$ cat src/rtl/pixel_write_scheduler_if.sv
// pixel_write_scheduler_if: command, clear and pixel-write bus of the pixel write scheduler
interface pixel_write_scheduler_if;
    logic       cmd_valid;
    logic       cmd_ready;
    logic [7:0] cmd_x;
    logic [7:0] cmd_y;
    logic [2:0] cmd_color;
    logic       cmd_brush;
    logic       clear_req;
    logic [2:0] clear_color;
    logic       wr_allow;
    logic       wr_en;
    logic [7:0] wr_x;
    logic [7:0] wr_y;
    logic [2:0] wr_color;
    logic       busy;
    logic       clearing;

    modport master (
        output cmd_valid, cmd_x, cmd_y, cmd_color, cmd_brush, clear_req, clear_color, wr_allow,
        input  cmd_ready, wr_en, wr_x, wr_y, wr_color, busy, clearing
    );

    modport slave (
        input  cmd_valid, cmd_x, cmd_y, cmd_color, cmd_brush, clear_req, clear_color, wr_allow,
        output cmd_ready, wr_en, wr_x, wr_y, wr_color, busy, clearing
    );
endinterface

$ cat src/rtl/pixel_write_scheduler.sv
// pixel_write_scheduler: queues draw commands and full-frame clears into a gated pixel write port
module pixel_write_scheduler #(
    parameter int WIDTH  = 160,
    parameter int HEIGHT = 120,
    parameter int DEPTH  = 4
) (
    input logic                      i_clk,
    input logic                      i_reset,
    pixel_write_scheduler_if.slave   bus
);
    localparam int AW = $clog2(DEPTH);
    localparam logic [8:0] W9 = 9'(WIDTH);
    localparam logic [8:0] H9 = 9'(HEIGHT);
    localparam logic [7:0] XL = 8'(WIDTH - 1);
    localparam logic [7:0] YL = 8'(HEIGHT - 1);

    typedef enum logic [1:0] {S_IDLE, S_PAINT, S_CLEAR} state_t;

    state_t      r_state;
    logic [19:0] r_mem [DEPTH];
    logic [AW-1:0] r_wp, r_rp;
    logic [AW:0] r_cnt;
    logic        r_pend;
    logic [2:0]  r_ccol;
    logic [7:0]  r_x, r_y, r_cx, r_cy;
    logic [2:0]  r_col;
    logic [3:0]  r_mask;
    logic        r_wr_en;
    logic [7:0]  r_wr_x, r_wr_y;
    logic [2:0]  r_wr_color;

    logic        w_full, w_enq, w_pop, w_clr;
    logic [19:0] w_head;
    logic [7:0]  w_hx, w_hy;
    logic [2:0]  w_hc;
    logic        w_hb;
    logic        w_xin0, w_xin1, w_yin0, w_yin1;
    logic [3:0]  w_mask, w_mnext;
    logic [1:0]  w_k;

    // FIFO occupancy and handshakes; the FSM only advances while the write port is granted
    assign w_full = r_cnt == (AW+1)'(DEPTH);
    assign w_enq  = bus.cmd_valid && !w_full;
    assign w_clr  = r_pend || bus.clear_req;
    assign w_pop  = bus.wr_allow && r_state == S_IDLE && !w_clr && r_cnt != '0;

    // Head decode: sums are 9 bits so x=255 plus one lands out of range instead of wrapping
    assign w_head = r_mem[r_rp];
    assign {w_hx, w_hy, w_hc, w_hb} = w_head;
    assign w_xin0 = {1'b0, w_hx} < W9;
    assign w_xin1 = {1'b0, w_hx} + 9'd1 < W9;
    assign w_yin0 = {1'b0, w_hy} < H9;
    assign w_yin1 = {1'b0, w_hy} + 9'd1 < H9;
    assign w_mask = {w_hb & w_xin1 & w_yin1, w_hb & w_xin0 & w_yin1, w_hb & w_xin1 & w_yin0, w_xin0 & w_yin0};

    // Next sub-pixel is the lowest remaining mask bit, so clipped ones cost no cycles
    assign w_k     = r_mask[0] ? 2'd0 : r_mask[1] ? 2'd1 : r_mask[2] ? 2'd2 : 2'd3;
    assign w_mnext = r_mask & ~(4'b1 << w_k);

    // Command storage, left unreset since occupancy is tracked by the pointers
    always_ff @(posedge i_clk) begin
        if (w_enq)
            r_mem[r_wp] <= {bus.cmd_x, bus.cmd_y, bus.cmd_color, bus.cmd_brush};
    end

    // FIFO pointers, clear capture and the IDLE/PAINT/CLEAR sequencer with registered write port
    always_ff @(posedge i_clk) begin
        if (!i_reset) begin
            r_state    <= S_IDLE;
            r_wp       <= '0;
            r_rp       <= '0;
            r_cnt      <= '0;
            r_pend     <= 1'b0;
            r_ccol     <= '0;
            r_x        <= '0;
            r_y        <= '0;
            r_col      <= '0;
            r_mask     <= '0;
            r_cx       <= '0;
            r_cy       <= '0;
            r_wr_en    <= 1'b0;
            r_wr_x     <= '0;
            r_wr_y     <= '0;
            r_wr_color <= '0;
        end else begin
            r_wr_en <= 1'b0;
            if (w_enq)
                r_wp <= r_wp + 1'b1;
            if (w_pop)
                r_rp <= r_rp + 1'b1;
            r_cnt <= r_cnt + (AW+1)'(w_enq) - (AW+1)'(w_pop);
            if (bus.clear_req && !r_pend) begin
                r_pend <= 1'b1;
                r_ccol <= bus.clear_color;
            end
            if (bus.wr_allow) begin
                case (r_state)
                    S_IDLE: begin
                        if (w_clr) begin
                            r_state <= S_CLEAR;
                            r_cx    <= '0;
                            r_cy    <= '0;
                        end else if (r_cnt != '0) begin
                            r_x     <= w_hx;
                            r_y     <= w_hy;
                            r_col   <= w_hc;
                            r_mask  <= w_mask;
                            r_state <= w_mask != '0 ? S_PAINT : S_IDLE;
                        end
                    end
                    S_PAINT: begin
                        r_wr_en    <= 1'b1;
                        r_wr_x     <= r_x + {7'd0, w_k[0]};
                        r_wr_y     <= r_y + {7'd0, w_k[1]};
                        r_wr_color <= r_col;
                        r_mask     <= w_mnext;
                        if (w_mnext == '0)
                            r_state <= S_IDLE;
                    end
                    S_CLEAR: begin
                        r_wr_en    <= 1'b1;
                        r_wr_x     <= r_cx;
                        r_wr_y     <= r_cy;
                        r_wr_color <= r_ccol;
                        r_cx       <= r_cx == XL ? 8'd0 : r_cx + 8'd1;
                        if (r_cx == XL) begin
                            r_cy <= r_cy == YL ? 8'd0 : r_cy + 8'd1;
                            if (r_cy == YL) begin
                                r_state <= S_IDLE;
                                r_pend  <= 1'b0;
                            end
                        end
                    end
                    default: r_state <= S_IDLE;
                endcase
            end
        end
    end

    assign bus.cmd_ready = !w_full;
    assign bus.busy      = r_cnt != '0 || r_state != S_IDLE;
    assign bus.clearing  = r_state == S_CLEAR;
    assign bus.wr_en     = r_wr_en;
    assign bus.wr_x      = r_wr_x;
    assign bus.wr_y      = r_wr_y;
    assign bus.wr_color  = r_wr_color;
endmodule

$ cat src/flat_wrapper.sv
// flat-port wrapper written by rule: the top's interface ports become plain ports
module pixel_write_scheduler_flat 
#(
    parameter int WIDTH  = 160,
    parameter int HEIGHT = 120,
    parameter int DEPTH  = 4
)
  (i_clk, i_reset, bus_cmd_valid, bus_cmd_x, bus_cmd_y, bus_cmd_color, bus_cmd_brush, bus_clear_req, bus_clear_color, bus_wr_allow, bus_cmd_ready, bus_wr_en, bus_wr_x, bus_wr_y, bus_wr_color, bus_busy, bus_clearing);
  pixel_write_scheduler_if bus_i ();
  input logic i_clk;
  input logic i_reset;
  input wire logic [$bits(bus_i.cmd_valid)-1:0] bus_cmd_valid;
  input wire logic [$bits(bus_i.cmd_x)-1:0] bus_cmd_x;
  input wire logic [$bits(bus_i.cmd_y)-1:0] bus_cmd_y;
  input wire logic [$bits(bus_i.cmd_color)-1:0] bus_cmd_color;
  input wire logic [$bits(bus_i.cmd_brush)-1:0] bus_cmd_brush;
  input wire logic [$bits(bus_i.clear_req)-1:0] bus_clear_req;
  input wire logic [$bits(bus_i.clear_color)-1:0] bus_clear_color;
  input wire logic [$bits(bus_i.wr_allow)-1:0] bus_wr_allow;
  output wire logic [$bits(bus_i.cmd_ready)-1:0] bus_cmd_ready;
  output wire logic [$bits(bus_i.wr_en)-1:0] bus_wr_en;
  output wire logic [$bits(bus_i.wr_x)-1:0] bus_wr_x;
  output wire logic [$bits(bus_i.wr_y)-1:0] bus_wr_y;
  output wire logic [$bits(bus_i.wr_color)-1:0] bus_wr_color;
  output wire logic [$bits(bus_i.busy)-1:0] bus_busy;
  output wire logic [$bits(bus_i.clearing)-1:0] bus_clearing;
  assign bus_i.cmd_valid = bus_cmd_valid;
  assign bus_i.cmd_x = bus_cmd_x;
  assign bus_i.cmd_y = bus_cmd_y;
  assign bus_i.cmd_color = bus_cmd_color;
  assign bus_i.cmd_brush = bus_cmd_brush;
  assign bus_i.clear_req = bus_clear_req;
  assign bus_i.clear_color = bus_clear_color;
  assign bus_i.wr_allow = bus_wr_allow;
  assign bus_cmd_ready = bus_i.cmd_ready;
  assign bus_wr_en = bus_i.wr_en;
  assign bus_wr_x = bus_i.wr_x;
  assign bus_wr_y = bus_i.wr_y;
  assign bus_wr_color = bus_i.wr_color;
  assign bus_busy = bus_i.busy;
  assign bus_clearing = bus_i.clearing;
  pixel_write_scheduler #(.WIDTH(WIDTH), .HEIGHT(HEIGHT), .DEPTH(DEPTH)) u_core (.i_clk(i_clk), .i_reset(i_reset), .bus(bus_i));
endmodule
$ cat config.mk
export PLATFORM = ihp-sg13g2
export DESIGN_NAME = pixel_write_scheduler_flat
export DESIGN_NICKNAME = d
export VERILOG_FILES = /design/src/rtl/pixel_write_scheduler_if.sv /design/src/rtl/pixel_write_scheduler.sv /design/src/flat_wrapper.sv
export SDC_FILE = /design/constraint.sdc
export NUM_CORES = 1
export LEC_CHECK = 0
export ABC_AREA = 1
export BUFFER_PORTS_ARGS = -buffer_cell sg13g2_buf_2
export CORE_MARGIN = 25
export CORE_UTILIZATION = 43
export CTS_CLUSTER_DIAMETER = 50
export DETAILED_ROUTE_END_ITERATION = 12
export HOLD_SLACK_MARGIN = 0.1
export PLACE_DENSITY_LB_ADDON = 0.2
export SYNTH_ARGS = -nofsm -noshare
export SYNTH_HDL_FRONTEND = slang
export SYNTH_SLANG_ARGS = --single-unit
$ cat constraint.sdc
create_clock -name i_clk -period 2.8 [get_ports i_clk]
set_clock_uncertainty 0.15 [all_clocks]
set_input_delay 0.56 -clock i_clk [delete_from_list [all_inputs] [get_ports i_clk]]
set_output_delay 0.56 -clock i_clk [all_outputs]
set_load 0.01 [all_outputs]
==> run_results.csv, run 1 <==
group,metric,value,unit
detailed_routing,first_pass_iters,4,
power,p_leak,963,nW
hold_path,whs_path_depth,2,
timing,drv_slew,0,
timing,rsz0062_at_grt,"false",
worst_setup_path,critPathCapture,"u_core.r_mask[3]",
finish,ff_latch_area,7540,sq um
timing,period_needed,1810,ps
synth,ys_seq_elements,154,
power,ir_drop,18.8,mV
synth,ys_types,35,
worst_setup_path,arrival,1910,ps
finish,final_cell_mix,"164 x o21ai_1, 154 x dfrbpq_1, 154 x tiehi",
floorplan,tap-cell-count,0,
grt,track_usage,6.34,%
detailed_routing,viasPerCell,5.25,
synth,ys_warn_count,1,
grt,metal2_usage,15.1,%
worst_setup_path,slowest_stage,"dfrbpq_1",
worst_setup_path,path_class,"reg -> reg",
grt,grt_pass1_vias,6335,
detailed_routing,wl_per_cell,20.5,um
power,powerDensity,444,nW/um^2
placed_design,dp_hpwl,18200,um
placed_design,port_buffers,50,
grt,antenna_found_initial,0,
finish,multi_input_area,5090,sq um
worst_setup_path,r2r-end,"u_core.r_mask[3]",
status,violations,"fanout limit",
clocking,cts_resized,0,
hold_path,hold_path_class,"reg -> reg",
synth,synth_area,13700,sq um
worst_setup_path,ff2ff_path_depth,11,
timing,finalSetupTns,0,ps
worst_setup_path,startpoint_type,"flip-flop",
run,drv_cap,0,
clocking,clk_latency,370,ps
status,outcome,"complete, but fails checks",
clocking,cts_root_buffer,"buf_8",
finish,nNetsFinal,1180,
worst_setup_path,cpPeakStageDelay,250,ps
grt,grtUsagemetal4,0,%
timing,drv_fanout,1,
finish,n_antenna_cell,0,
grt,grtUsagemetal3,10.7,%
timing,period_share,64.5,%
floorplan,dieArea,52200,sq um
worst_setup_path,cp.depth,11,
worst_setup_path,reg2reg_setup_slack,990,ps
clocking,post-cts-setup-buffers,0,
worst_setup_path,cp_cell_sequence,"inv_1 -> buf_1 -> buf_1 -> buf_1 -> a21oi_1 -> a22oi_1 -> nor2_1 -> nand3_1 -> nor3_1 -> nor2b_1 -> nor2_1",
clocking,cts_tree,"built",
timing,finalHoldViolCount,0,
finish,drive_gt1_share,11.7,%
finish,syn_to_final_growth,22.6,%
synth,syn_avg_cell_area,15.5,sq um
timing,relSlewSlack,81.6,%
clocking,postCtsHoldBufs,0,
worst_setup_path,critPathTopFamily,"buffers and inverters",
clocking,cts.sinks,154,
detailed_routing,drt_iter0_drc,197,
floorplan,row_count,46,
detailed_routing,drc_errors,0,
worst_setup_path,crit_path_frequent_cell,"buf_1",
synth,yosysSeqAreaShare,55.1,%
finish,mostFrequentLayoutCell,"o21ai_1",
placed_design,place_congestion,0.498,
timing,max_freq,554,MHz
synth,syn_inst,883,
floorplan,core,30900,sq um
floorplan,die_h,228,um
clocking,htree_levels,5,
worst_setup_path,crit_fanout,8,
worst_setup_path,crit_buf_inv,4,
grt,grt_max_degree,17,
placed_design,placed_area,15300,sq um
clocking,clockBufferDepth,3,
floorplan,start_util,44.3,%
detailed_routing,num_vias,6068,
finish,postLayoutCellArea,16800,sq um
finish,fillers,1769,
grt,grt_overflow,0,
grt,grt_pass1_wl,38600,um
floorplan,die_width,228,um
detailed_routing,drt_wl_total,23700,um
clocking,cts.clk_slew.worst_paths,30,ps
clocking,numCtsBuffers,49,
timing,setup_viol_count_final,0,
grt,top_usage_layer,"Metal2",
detailed_routing,ant_nets,0,
worst_setup_path,required,2900,ps
worst_setup_path,cp-end-kind,"flip-flop",
floorplan,io_pins,51,
timing,worstMarginPinSlew,462,ps
-- layer usage --
metal,routed length [um],vias up,part of all wire [%]
Metal2,12600,2593,53
Metal4,335,0,1.4
Metal3,10700,48,45
Metal5,0,-,0
Metal1,-,3427,-
-- worst register-to-register path, stage delays in order (launching register included) --
cell and delay [ps]:
dfrbpq_1 250, inv_1 160, buf_1 180, buf_1 160, buf_1 150, a21oi_1 90
a22oi_1 100, nor2_1 70, nand3_1 130, nor3_1 130, nor2b_1 70, nor2_1 60
-- where the power goes --
group / total, mW / internal, mW / switching, mW
combinational: 0.945 / 0.368 / 0.577
sequential: 4.07 / 3.86 / 0.212
clock: 2.45 / 1.70 / 0.746
-- state kept, by name, summed over array words and instances, names as in the netlist, 3 cells and up, named ones only --
signal / cells
u_core.r_ccol: 3
u_core.r_col: 3
u_core.r_cy: 8
u_core.r_mem: 80
u_core.bus.wr_y: 8
u_core.r_mask: 4
u_core.r_x: 8
u_core.r_y: 8
u_core.bus.wr_x: 8
u_core.bus.wr_color: 3
u_core.r_cx: 8
u_core.r_cnt: 3
-- through the flow --
stage | power [mW] | worst slack [ps] | std cells | hold slack (ps) | utilization [%]
floorplan | 4.75 | 1180 | 1036 | 116 | -
global placement | 5.01 | 743 | 1101 | 127 | 49.4
detailed placement | 5.04 | 710 | 1101 | 131 | 49.4
CTS | 7.51 | 968 | 1156 | 138 | 54.4
global route | 7.82 | 815 | 1156 | 148 | 54.4
finish | 7.46 | 994 | 1156 | 135 | 54.4
-- synthesized netlist by cell type (all sizes together) --
cell type / count / share of area, %
and3: 1 / 0.093
buf: 49 / 3.5
nand4: 4 / 0.32
nor2b: 12 / 0.87
xor2: 4 / 0.42
nand3: 30 / 2.0
nand3b: 2 / 0.19
a22oi: 1 / 0.079
dfrbpq: 154 / 55
mux2: 1 / 0.13
nor4: 2 / 0.24
inv: 100 / 4.1
o21ai: 164 / 11
tiehi: 1 / 0.053
nor2: 52 / 3.0
nand2: 147 / 8.0
nor3: 26 / 1.9
or2: 1 / 0.066
nand2b: 12 / 0.83
dlygate4sd2: 1 / 0.11
a21oi: 110 / 7.4
xnor2: 5 / 0.53
and2: 4 / 0.26
-- cells by family (layout without fill, tap and decap cells) --
logic type / Yosys count / in the layout / share of synthesized area (%)
and+or+nand+nor: 293 / 293 / 17.7
other: 1 / 154 / 0.0530
buffers and inverters: 150 / 270 / 7.71
AOI/OAI and AO/OA: 275 / 275 / 18.3
muxes: 1 / 1 / 0.132
xor gates and xnor gates: 9 / 9 / 0.954
DFF: 154 / 154 / 55.1
-- worst min-delay path by stage --
| stage | end | startpoint |
|---|---|---|
| after global routing | u_core.r_mem[0][9] | u_core.r_mem[0][9] |
| after CTS | u_core.r_mem[3][0] | u_core.r_mem[3][0] |
| after detailed placement | u_core.r_mem[0][4] | u_core.r_mem[0][4] |
| after global placement | u_core.r_mem[2][7] | u_core.r_mem[2][7] |
| after floorplan | u_core.r_mem[3][0] | u_core.r_mem[3][0] |
| final | u_core.r_mem[0][15] | u_core.r_mem[0][15] |
-- area by class of cell --
class                           instances  share of cell area (%)
Sequential cell                       154                    44.9
Multi-Input combinational cell        578                    30.3
Clock buffer                           49                    8.96
Tie cell                              154                    6.66
Timing Repair Buffer                  115                    5.62
Inverter                              100                    3.34
Clock inverter                          6                   0.195
Note: power is estimated with default switching activity, not from simulation.
==> run 2, diff against run 1 <==
clock period = 1.6 ns   (was 2.8 ns; I/O delays follow)
==> run 2 against run 1 <==
The flow still finishes with violations (fanout limit). Clock-buffer cell count stayed put. Register-to-register slack worse by 870 ps. Setup slack worse by 910 ps. Sequential power is 75% higher. Die area stayed put. Critical path type is now reg -> out.
==> run_results.csv, run 2 (synthesized netlist as in run 1, its figures left out) <==
group,metric,value,unit
finish,largest_reg_flops,80,
finish,nNetsFinal,1253,
detailed_routing,wl_per_cell,20.3,um
timing,worstMarginPinSlew,292,ps
status,outcome,"complete, but fails checks",
power,p_leak,918,nW
floorplan,start_util,44.3,%
finish,drive_gt1_share,14.5,%
detailed_routing,routed-wl-metal4,290,um
finish,fillers,1714,
clocking,cts_tree,"built",
floorplan,row_count,46,
grt,top_usage_layer,"Metal2",
grt,grtUsagemetal4,0.00845,%
floorplan,core,30900,sq um
worst_setup_path,cpPeakStageDelay,200,ps
grt,track_usage,6.51,%
power,powerDensity,743,nW/um^2
detailed_routing,metal3WireLength,11100,um
floorplan,io_pins,51,
worst_setup_path,required,1130,ps
worst_setup_path,slowest_stage,"dfrbpq_1",
floorplan,die_width,228,um
timing,max_freq,661,MHz
grt,grt_max_degree,17,
worst_setup_path,path_class,"reg -> out",
placed_design,placed_area,15700,sq um
detailed_routing,wl_metal2,13600,um
worst_setup_path,crit_fanout,8,
timing,relSlewSlack,88.3,%
grt,grt_overflow,0,
worst_setup_path,critPathTopFamily,"buffers and inverters",
finish,largest_register,"u_core.r_mem",
clocking,clockBufferDepth,3,
detailed_routing,ant_nets,0,
power,ir_drop,14.5,mV
detailed_routing,drt_iter0_drc,177,
finish,postLayoutCellArea,17800,sq um
worst_setup_path,startpoint_type,"flip-flop",
grt,grtUsagemetal3,10.6,%
clocking,cts.sinks,154,
grt,grt_pass1_vias,6564,
placed_design,place_congestion,0.498,
grt,grt_pass1_wl,39600,um
status,violations,"fanout limit",
detailed_routing,drt_wl_total,25000,um
grt,metal2_usage,16.1,%
placed_design,port_buffers,50,
worst_setup_path,cp_cell_sequence,"inv_2 -> nor2_2 -> buf_8 -> buf_4 -> buf_2",
detailed_routing,first_pass_iters,4,
timing,period_needed,1510,ps
finish,syn_to_final_growth,30.1,%
run,drv_cap,0,
placed_design,dp_hpwl,19000,um
worst_setup_path,arrival,1040,ps
finish,final_cell_mix,"164 x o21ai_1, 154 x tiehi, 151 x dfrbpq_1",
detailed_routing,viasPerCell,5.23,
clocking,cts.clk_slew.worst_paths,20,ps
worst_setup_path,crit_buf_inv,4,
floorplan,tap-cell-count,0,
floorplan,dieArea,52200,sq um
clocking,numCtsBuffers,49,
finish,mostFrequentLayoutCell,"o21ai_1",
timing,period_share,94.6,%
timing,setup_viol_count_final,0,
timing,drv_slew,0,
floorplan,die_h,228,um
timing,finalSetupTns,0,ps
worst_setup_path,cp-end-kind,"output port",
clocking,cts_root_buffer,"buf_8",
timing,drv_fanout,1,
detailed_routing,drc_errors,0,
clocking,htree_levels,5,
finish,n_antenna_cell,0,
grt,antenna_found_initial,0,
timing,finalHoldViolCount,0,
clocking,clk_latency,370,ps
hold_path,hold_path_class,"in -> reg",
detailed_routing,num_vias,6423,
## run 2: cell count changes in the layout (fill, tap and decap cells not counted), moves of 5 or more
cell	before	now
dlygate4sd3_1	0	26
buf_1	61	80
buf_2	52	66
buf_8	33	42
buf_4	2	7
## run 2: path summary, 6_finish.rpt
check / from / end / slack (ps) / depth (start not counted)
worst max-delay path: u_core.r_state[1] / bus_clearing / 90 / 5
worst min-delay path: bus_cmd_valid / u_core.r_cnt[0] / 130 / 4
worst max register to register: flip-flop / u_core.r_mask[3] / 120 / 11
worst min register to register: u_core.r_mem[1][5] / u_core.r_mem[1][5] / 140 / 2
## run 2: per-layer routing
layer,up-vias,part of all wire [%]
Metal5,-,0
Metal4,0,1.2
Metal3,62,44
Metal2,2789,54
Metal1,3572,-
## run 2: timing repair
item	4_1_cts	5_1_grt
hold buffers	26	0
pin swaps	0	7
setup endpoints to repair	6	24
gates resized for setup	5	22
endpoints found under the hold margin	90	0
setup buffers	0	11
## run 2: stage by stage
| step | hold WS (ps) | total power [mW] | utilization, % | std cells | worst slack [ps] |
|---|---|---|---|---|---|
| after floorplan | 116 | 8.31 | - | 1036 | 222 |
| after global placement | 127 | 8.88 | 50.8 | 1136 | 54.3 |
| after detailed placement | 130 | 8.93 | 50.8 | 1137 | -36.0 |
| after CTS | 113 | 13.3 | 57.2 | 1218 | -24.2 |
| after global routing | 110 | 13.8 | 57.7 | 1229 | -3.49 |
| final | 129 | 13.2 | 57.7 | 1229 | 87.1 |
## run 2: worst register-to-register path: stages, from the launching register on
cell and delay, ps:
dfrbpq_2 200, buf_8 80, buf_4 110, buf_1 160, a21oi_1 90, o21ai_1 50, nand2_1 130, nor3_1 120
and2_1 120, nor3_1 50, nor2b_1 60, nor2_1 40
## run 2: final cells by class
type	count	area (sq um)	area share, %
Sequential cell	154	7550	42.4
Multi-Input combinational cell	578	5140	28.8
Timing Repair Buffer	188	1920	10.8
Clock buffer	49	1500	8.44
Tie cell	154	1120	6.27
Inverter	100	562	3.16
Clock inverter	6	32.7	0.183
## run 2: power breakdown
group          switching [mW]  internal [mW]
Sequential              0.383           6.75
Combinational            1.05          0.783
Clock                    1.30           2.97
Total                    2.73           10.5
==> run 3, diff against run 2 <==
ABC_AREA = unset   (was 1)
HOLD_SLACK_MARGIN = 0.15   (was 0.1)
==> run 3 against run 2 <==
The flow still finishes with violations (fanout limit). Core utilization down 1.1 points. Combinational power down 49%. Critical path depth unchanged.
==> run_results.csv, run 3 <==
group,metric,value,unit
grt,grt_overflow,0,
clocking,cts_root_buffer,"buf_8",
clocking,numCtsBuffers,49,
status,violations,"fanout limit",
finish,drive_gt1_share,13.3,%
status,outcome,"complete, but fails checks",
synth,syn_inst,665,
finish,largest_register,"u_core.r_mem",
timing,rsz0062_at_grt,"false",
placed_design,place_congestion,0.509,
timing,relSlewSlack,84.3,%
floorplan,core,31000,sq um
power,pwr-share-comb,8.3,%
power,p_clk_share,37.6,%
timing,finalSetupTns,0,ps
grt,grt_max_degree,17,
synth,synth_area,13800,sq um
placed_design,port_buffers,50,
finish,n_antenna_cell,0,
run,drv_cap,0,
timing,drv_slew,0,
detailed_routing,viasPerCell,5.58,
timing,period_share,96.2,%
worst_setup_path,required,1130,ps
power,internal_power,9.48,mW
synth,ys_types,35,
placed_design,placed_area,15400,sq um
detailed_routing,ant_nets,0,
synth,synth_ff_type,"dfrbpq_1",
detailed_routing,wl_per_cell,24.4,um
synth,yosysSeqAreaShare,54.8,%
finish,final_cell_mix,"154 x tiehi, 153 x dfrbpq_1, 91 x mux2_1",
clocking,clockBufferDepth,3,
synth,ys_warn_count,1,
timing,finalHoldViolCount,0,
power,total_power,11.4,mW
worst_setup_path,arrival,1070,ps
worst_setup_path,path_class,"reg -> out",
clocking,cts.sinks,154,
finish,syn_to_final_growth,27.5,%
grt,track_usage,6.30,%
synth,synth.top_cells.by_area,"dfrbpq_1 55%, mux2_1 12%, mux4_1 5.5%",
clocking,cts.clk_slew.worst_paths,30,ps
clocking,htree_levels,5,
timing,setup_viol_count_final,0,
synth,yosys-top-cells-count,"154 x dfrbpq_1, 91 x mux2_1, 66 x nand2_1",
floorplan,row_count,46,
detailed_routing,num_vias,5470,
detailed_routing,drc_errors,0,
hold_path,hold_path_class,"reg -> reg",
clocking,clk_latency,370,ps
placed_design,dp_hpwl,18300,um
finish,mostFrequentLayoutCell,"tiehi",
power,powerDensity,650,nW/um^2
floorplan,tap-cell-count,0,
power,switching_share,16.8,%
finish,largest_reg_flops,80,
timing,worstMarginPinSlew,394,ps
detailed_routing,drt_iter0_drc,236,
synth,ys_seq_elements,154,
floorplan,start_util,44.4,%
floorplan,dieArea,52400,sq um
timing,period_needed,1540,ps
worst_setup_path,startpoint_type,"flip-flop",
detailed_routing,drt_wl_total,23900,um
finish,postLayoutCellArea,17500,sq um
synth,yosys.area.top_type,"dfrbpq_1",
grt,grt_pass1_wl,38200,um
floorplan,die_width,229,um
grt,antenna_found_initial,0,
grt,grt_pass1_vias,5925,
power,p_leak,961,nW
floorplan,die_h,229,um
synth,post-synth-top-count-cell,"dfrbpq_1",
floorplan,io_pins,51,
timing,max_freq,650,MHz
synth,synth_top_area_share,54.8,%
timing,drv_fanout,1,
clocking,cts_tree,"built",
detailed_routing,first_pass_iters,4,
worst_setup_path,cp-end-kind,"output port",
finish,nNetsFinal,1004,
power,p_sw,1.92,mW
power,p_seq_share,54.1,%
power,ir_drop,11.1,mV
worst_setup_path,crit_fanout,6,
synth,syn_avg_cell_area,20.7,sq um
-- run 3: final cells by class --
type	count	area, sq um
tie cells	154	1120
flip-flops and latches	154	7550
fillers	1612	13400
clock inverters	6	32.7
repair buffers	150	1660
clock buffers	49	1500
multi-input cells	449	5580
inverters	18	99.8
-- run 3: final timing paths --
check	depth (start not counted)	from	endpoint	slack, ps
worst max register to register	7	u_core.r_state[0]	u_core.r_cy[5]	90
worst max-delay path	5	u_core.r_cnt[0]	bus_busy	60
worst min register to register	2	u_core.bus.wr_x[4]	u_core.bus.wr_x[4]	150
worst min-delay path	2	u_core.bus.wr_x[4]	u_core.bus.wr_x[4]	150
-- run 3: stage by stage --
stage                     setup WS (ps)  util, %  instances  hold WS, ps
final                              60.5     56.6        980          146
after global routing               2.12     56.6        980          165
after CTS                          11.5     56.5        977          155
after detailed placement           34.7     49.7        887          137
after global placement             74.9     49.7        887          127
after floorplan                     222        -        818          128
-- run 3: metal layers --
| layer | routed length, um | GRT usage, % |
|---|---|---|
| Metal2 | 12300 | 14.9 |
| Metal4 | 350 | 0.0422 |
| Metal3 | 11200 | 10.6 |
| Metal5 | 8 | 0 |
-- run 3: timing repair --
action | in CTS | in global routing
resized for setup | 2 | 6
pin swaps | 0 | 2
hold buffers | 35 | 0
setup endpoints to repair | 1 | 32
setup buffers | 0 | 3
cloned | 0 | 0
hold endpoints to repair | 98 | 0
-- run 3: worst max-delay path, cell delays in order (launching register included) --
cell and delay (ps):
dfrbpq_1 170, buf_2 110, nor3_2 110, buf_2 120
nand2_1 80, buf_2 110
-- run 3: cells by family after synthesis --
group                     after synthesis  synth area share (%)
and+or+nand+nor                       215                  13.4
DFF                                   154                  54.8
muxes                                 111                  17.5
AOI/OAI and AO/OA                      95                  6.57
buffers and inverters                  61                  4.64
xor gates and xnor gates               28                  2.95
other                                   1                0.0528
-- run 3: power groups by stage --
stage               Combinational (mW)  Clock, mW  Sequential, mW
floorplan                        0.699          0            6.12
global placement                 0.848          0            6.21
detailed placement               0.875          0            6.21
CTS                              0.934       4.34            6.17
global route                      1.04       4.53            6.21
finish                           0.943       4.29            6.17
